$ cat src/rtl/datapath.sv
// rtl/datapath.sv - single-bus 32-bit CPU datapath: PC/IR/MAR/MDR/Y/HI/LO/Z, R2/R4/R5 and ALU.
// Optional build macro DIV_EN adds the signed divider behind the DIV select.
module datapath #(
  parameter int WIDTH = 32
) (
  input  logic                          Clock,
  input  logic                          Clear,
  output logic signed [2*WIDTH-1:0]     outp,
  input  logic                          PCout,
  input  logic                          Zhiout,
  input  logic                          Zlowout,
  input  logic                          MDRout,
  input  logic                          R2out,
  input  logic                          R4out,
  input  logic                          HIout,
  input  logic                          LOout,
  input  logic                          MARin,
  input  logic                          Zin,
  input  logic                          PCin,
  input  logic                          MDRin,
  input  logic                          IRin,
  input  logic                          Yin,
  input  logic                          HIin,
  input  logic                          LOin,
  input  logic                          IncPC,
  input  logic                          Read,
  input  logic                          R5in,
  input  logic                          R2in,
  input  logic                          R4in,
  input  logic [WIDTH-1:0]              Mdatain,
  input  logic                          AND,
  input  logic                          OR,
  input  logic                          ADD,
  input  logic                          SUB,
  input  logic                          MUL,
  input  logic                          DIV,
  input  logic                          SHR,
  input  logic                          SHL,
  input  logic                          ROR,
  input  logic                          ROL,
  input  logic                          NEG,
  input  logic                          NOT
);

  localparam logic [WIDTH-1:0] ONE = {{(WIDTH-1){1'b0}}, 1'b1};

  logic [WIDTH-1:0]   pc_q, ir_q, mar_q, mdr_q, y_q, hi_q, lo_q, r2_q, r4_q, r5_q;
  logic [2*WIDTH-1:0] z_q;
  logic [WIDTH-1:0]   bus;
  logic [WIDTH-1:0]   alu_lo, alu_hi;
  logic [4:0]         sh, sh_n;
  logic signed [2*WIDTH-1:0] prod;
  logic               unused_ok;

  // Fixed-priority bus source mux; idle bus reads as zero.
  always_comb begin
    bus = '0;
    if (MDRout)       bus = mdr_q;
    else if (PCout)   bus = pc_q;
    else if (Zlowout) bus = z_q[WIDTH-1:0];
    else if (Zhiout)  bus = z_q[2*WIDTH-1:WIDTH];
    else if (HIout)   bus = hi_q;
    else if (LOout)   bus = lo_q;
    else if (R2out)   bus = r2_q;
    else if (R4out)   bus = r4_q;
  end

  assign sh   = bus[4:0];
  assign sh_n = 5'd0 - sh;
  assign prod = $signed({{WIDTH{y_q[WIDTH-1]}}, y_q}) * $signed({{WIDTH{bus[WIDTH-1]}}, bus});

`ifdef DIV_EN
  logic signed [WIDTH-1:0] quo, rem;
  always_comb begin
    quo = '1;
    rem = y_q;
    if (bus != '0) begin
      quo = $signed(y_q) / $signed(bus);
      rem = $signed(y_q) % $signed(bus);
    end
  end
`endif

  always_comb begin
    alu_hi = '0;
    alu_lo = bus;
    if (IncPC)    alu_lo = bus + ONE;
    else if (AND) alu_lo = y_q & bus;
    else if (OR)  alu_lo = y_q | bus;
    else if (ADD) alu_lo = y_q + bus;
    else if (SUB) alu_lo = y_q - bus;
    else if (MUL) {alu_hi, alu_lo} = prod;
    else if (DIV) begin
`ifdef DIV_EN
      alu_hi = rem;
      alu_lo = quo;
`else
      alu_lo = bus;
`endif
    end
    else if (SHR) alu_lo = y_q >> sh;
    else if (SHL) alu_lo = y_q << sh;
    else if (ROR) alu_lo = (y_q >> sh) | (y_q << sh_n);
    else if (ROL) alu_lo = (y_q << sh) | (y_q >> sh_n);
    else if (NEG) alu_lo = '0 - bus;
    else if (NOT) alu_lo = ~bus;
  end

  always_ff @(posedge Clock or posedge Clear) begin
    if (Clear) begin
      pc_q  <= '0;
      ir_q  <= '0;
      mar_q <= '0;
      mdr_q <= '0;
      y_q   <= '0;
      hi_q  <= '0;
      lo_q  <= '0;
      r2_q  <= '0;
      r4_q  <= '0;
      r5_q  <= '0;
      z_q   <= '0;
    end else begin
      if (PCin)  pc_q  <= bus;
      if (IRin)  ir_q  <= bus;
      if (MARin) mar_q <= bus;
      if (MDRin) mdr_q <= Read ? Mdatain : bus;
      if (Yin)   y_q   <= bus;
      if (HIin)  hi_q  <= bus;
      if (LOin)  lo_q  <= bus;
      if (R2in)  r2_q  <= bus;
      if (R4in)  r4_q  <= bus;
      if (R5in)  r5_q  <= bus;
      if (Zin)   z_q   <= {alu_hi, alu_lo};
    end
  end

  // IR, MAR and R5 have no consumer inside the datapath.
  assign unused_ok = ^{ir_q, mar_q, r5_q};
  assign outp      = z_q;

endmodule

$ cat config.mk
export PLATFORM = ihp-sg13g2
export DESIGN_NAME = datapath
export DESIGN_NICKNAME = d
export VERILOG_FILES = /design/src/rtl/datapath.sv
export SDC_FILE = /design/constraint.sdc
export NUM_CORES = 2
export LEC_CHECK = 0
export BUFFER_PORTS_ARGS = -buffer_cell sg13g2_buf_2
export CAP_MARGIN = 20
export CORE_MARGIN = 20
export CORE_UTILIZATION = 39
export DETAILED_ROUTE_END_ITERATION = 10
export PLACE_DENSITY_LB_ADDON = 0.15
export SETUP_SLACK_MARGIN = 0.02
export SLEW_MARGIN = 20
export SYNTH_ARGS = -nofsm -noshare
export SYNTH_HDL_FRONTEND = slang
export SYNTH_SLANG_ARGS = --single-unit
$ cat constraint.sdc
create_clock -name Clock -period 5.1 [get_ports Clock]
set_clock_uncertainty 0.15 [all_clocks]
set_input_delay 0.255 -clock Clock [delete_from_list [all_inputs] [get_ports Clock]]
set_output_delay 0.255 -clock Clock [all_outputs]
set_load 0.02 [all_outputs]
==> results.json <==
{
  "dieArea_mm2": 0.449,
  "slowest_delay_ps": 510,
  "worstMarginPinSlew_ps": 628,
  "overflow": 0,
  "critPathLaunch": "Zlowout",
  "drive_gt1_share_pct": 9.72,
  "path_clk_slew_ps": 30,
  "cp_slowest_cell": "a221oi_1",
  "r2r-start": "r2_q[15]",
  "synth_area_mm2": 0.155,
  "grt_max_degree": 9,
  "grt.metal2_usage_pct": 38.0,
  "grt_pass1_vias": 111000,
  "syn_inst": 14200,
  "grt-busiest-layer": "Metal2",
  "vias_per_cell": 6.44,
  "crit_fanout": 8,
  "drtIter0Drc": 11800,
  "io_buffers": 127,
  "h-tree-depth": 3,
  "reg2reg_depth": 55,
  "dr.pass1.iters": 6,
  "tapCellCount": 0,
  "netlist.top_cell.by_area": "xnor2_1",
  "final_common_cell": "buf_1",
  "cp-end-kind": "register",
  "finalHoldWorstSlack_ps": 73.4,
  "drc": 0,
  "synth_cell_type_count": 41,
  "startpoint_type": "input pin",
  "final_cell_mix": "buf_1, nand2_1, xnor2_1",
  "relSlewSlack_pct": 75.0,
  "fmax_mhz": 149,
  "gp_congestion": 0.694,
  "clock_path_buffers": 3,
  "cts_root_buf": "buf_16",
  "place_hpwl_um": 569000,
  "drv_fanout": 0,
  "vias": 122000,
  "cts_buffers": 45,
  "fin_crit_sh_pct": 132,
  "cp-endpoint": "outp[28]",
  "chipHeight_um": 670,
  "ys_seq_area_share_pct": 9.10,
  "hp-class": "input pin to register",
  "critPathRequiredTime_ps": 5090,
  "fin_crit_ps": 6730,
  "grt_first_pass_wirelength_um": 904000,
  "wirelength_um": 655000,
  "metal4_usage_pct": 4.21,
  "ios": 131,
  "rows": 166,
  "worstReg2RegEnd": "outp[28]",
  "syn_to_final_growth_pct": 28.0,
  "grt_util_all_layers_pct": 17.9,
  "worstSkewPairLatency_ps": 310,
  "antenna_left": 0,
  "syn_nets": 14300,
  "globalRoutemetal3Util_pct": 29.0,
  "r2r_slack_ps": -1590,
  "synth_top_cell_area_share_pct": 15.4,
  "crit_type": "input pin to register",
  "antenna_found_initial": 10,
  "cts_tree": "built",
  "fillers": 24900,
  "hold_viol_final": 0,
  "routedWlPerCell_um": 34.6,
  "avgSynthCellArea_um2": 10.9,
  "violations": "setup timing",
  "maxCapViolCount": 0,
  "die_w_um": 670,
  "nets": 19000,
  "synth-seq-cells": 288,
  "worst_slack_ps": -1630,
  "setup_viol": 49,
  "status": "finished, violations left",
  "cts_sinks": 288,
  "final_util_pct": 50.2,
  "start_util_pct": 39.2,
  "synth.area.top_cells": "xnor2_1, dfrbpq_1, o21ai_1, nand2_1, a21oi_1",
  "core_area_mm2": 0.395,
  "finalMaxSlewViolations": 0,
  "ys.flop_type": "dfrbpq_1",
  "path_common_cell": "buf_1",
  "crit_arrival_ps": 6720,
  "yosys_warnings": 1,
  "rsz0062_at_grt": "yes"
}
[critical path, delay by kind of cell]
family	cells	cell delay, ps
AOI/OAI and AO/OA	14	2190
xor gates and xnor gates	7	1010
buffers and inverters	27	2380
and+or+nand+nor	10	880
[per-layer routing]
metal   vias up  wire length [um]
Metal1    57300                 -
Metal2    55400            265000
Metal3     8481            286000
Metal4      833             86600
Metal5        -             17000
[area by class of cell]
class                           count  area, um2  share of cell area [%]
Sequential cell                   288      14100                    7.12
Antenna cell                        7       38.1                  0.0192
Inverter                          322       1790                   0.904
Multi-Input combinational cell  11500     122000                    61.3
Timing Repair Buffer             6734      58500                    29.5
Clock buffer                       49       2220                    1.12
[flip-flops by register name, indices dropped and copies added, names as in the netlist]
register / flops
r2_q: 32
mdr_q: 32
hi_q: 32
outp: 64
pc_q: 32
y_q: 32
lo_q: 32
r4_q: 32
[what timing repair did]
action,CTS,global route
hold endpoints to repair,11,0
gates resized for setup,162,265
cloned,0,0
pin swaps,227,396
hold buffers,7,0
setup buffers,241,181
setup endpoints to repair,50,55
[stage by stage]
step                instance area, um2  setup WS (ps)  std cells  TNS (ps)
global route                    198000          -1950      18900    -61400
finish                          198000          -1630      18900    -47380
global placement                191000          -2270      18500    -76370
floorplan                       155000           -434      14200     -3350
CTS                             196000          -1630      18800    -45650
detailed placement              191000          -2230      18500    -76340
[worst min-delay path by stage]
stage / start / to / slack (ps) / depth (start not counted)
floorplan: lo_q[18] / lo_q[18] / 120 / 2
global placement: pc_q[13] / pc_q[13] / 140 / 2
detailed placement: pc_q[13] / pc_q[13] / 150 / 2
CTS: Zin / outp[14] / 3 / 2
global route: Zin / outp[14] / 2 / 2
finish: HIin / hi_q[4] / 70 / 2
[kinds of logic after synthesis]
logic type             share of synthesized area (%)
XOR/XNOR                                        20.6
AND/OR/NAND/NOR                                 28.4
AO/OA/AOI/OAI                                   24.7
flip-flops                                      9.10
buffers and inverters                           13.1
multiplexers                                    4.02
[cell usage after synthesis, drive strengths merged (181+ instances only)]
cell type and count:
a21o 343, a21oi 1332, a221oi 338, a22oi 333, and2 209, buf 2029
dfrbpq 288, inv 322, mux2 337, nand2 1714, nand2b 218, nand3 401
nor2 1273, nor2b 181, nor3 363, o21ai 1463, or2 221, xnor2 1645
xor2 554
Power is not shown: default switching activity piles up to over one toggle a cycle in this logic, so the estimate is an artifact.
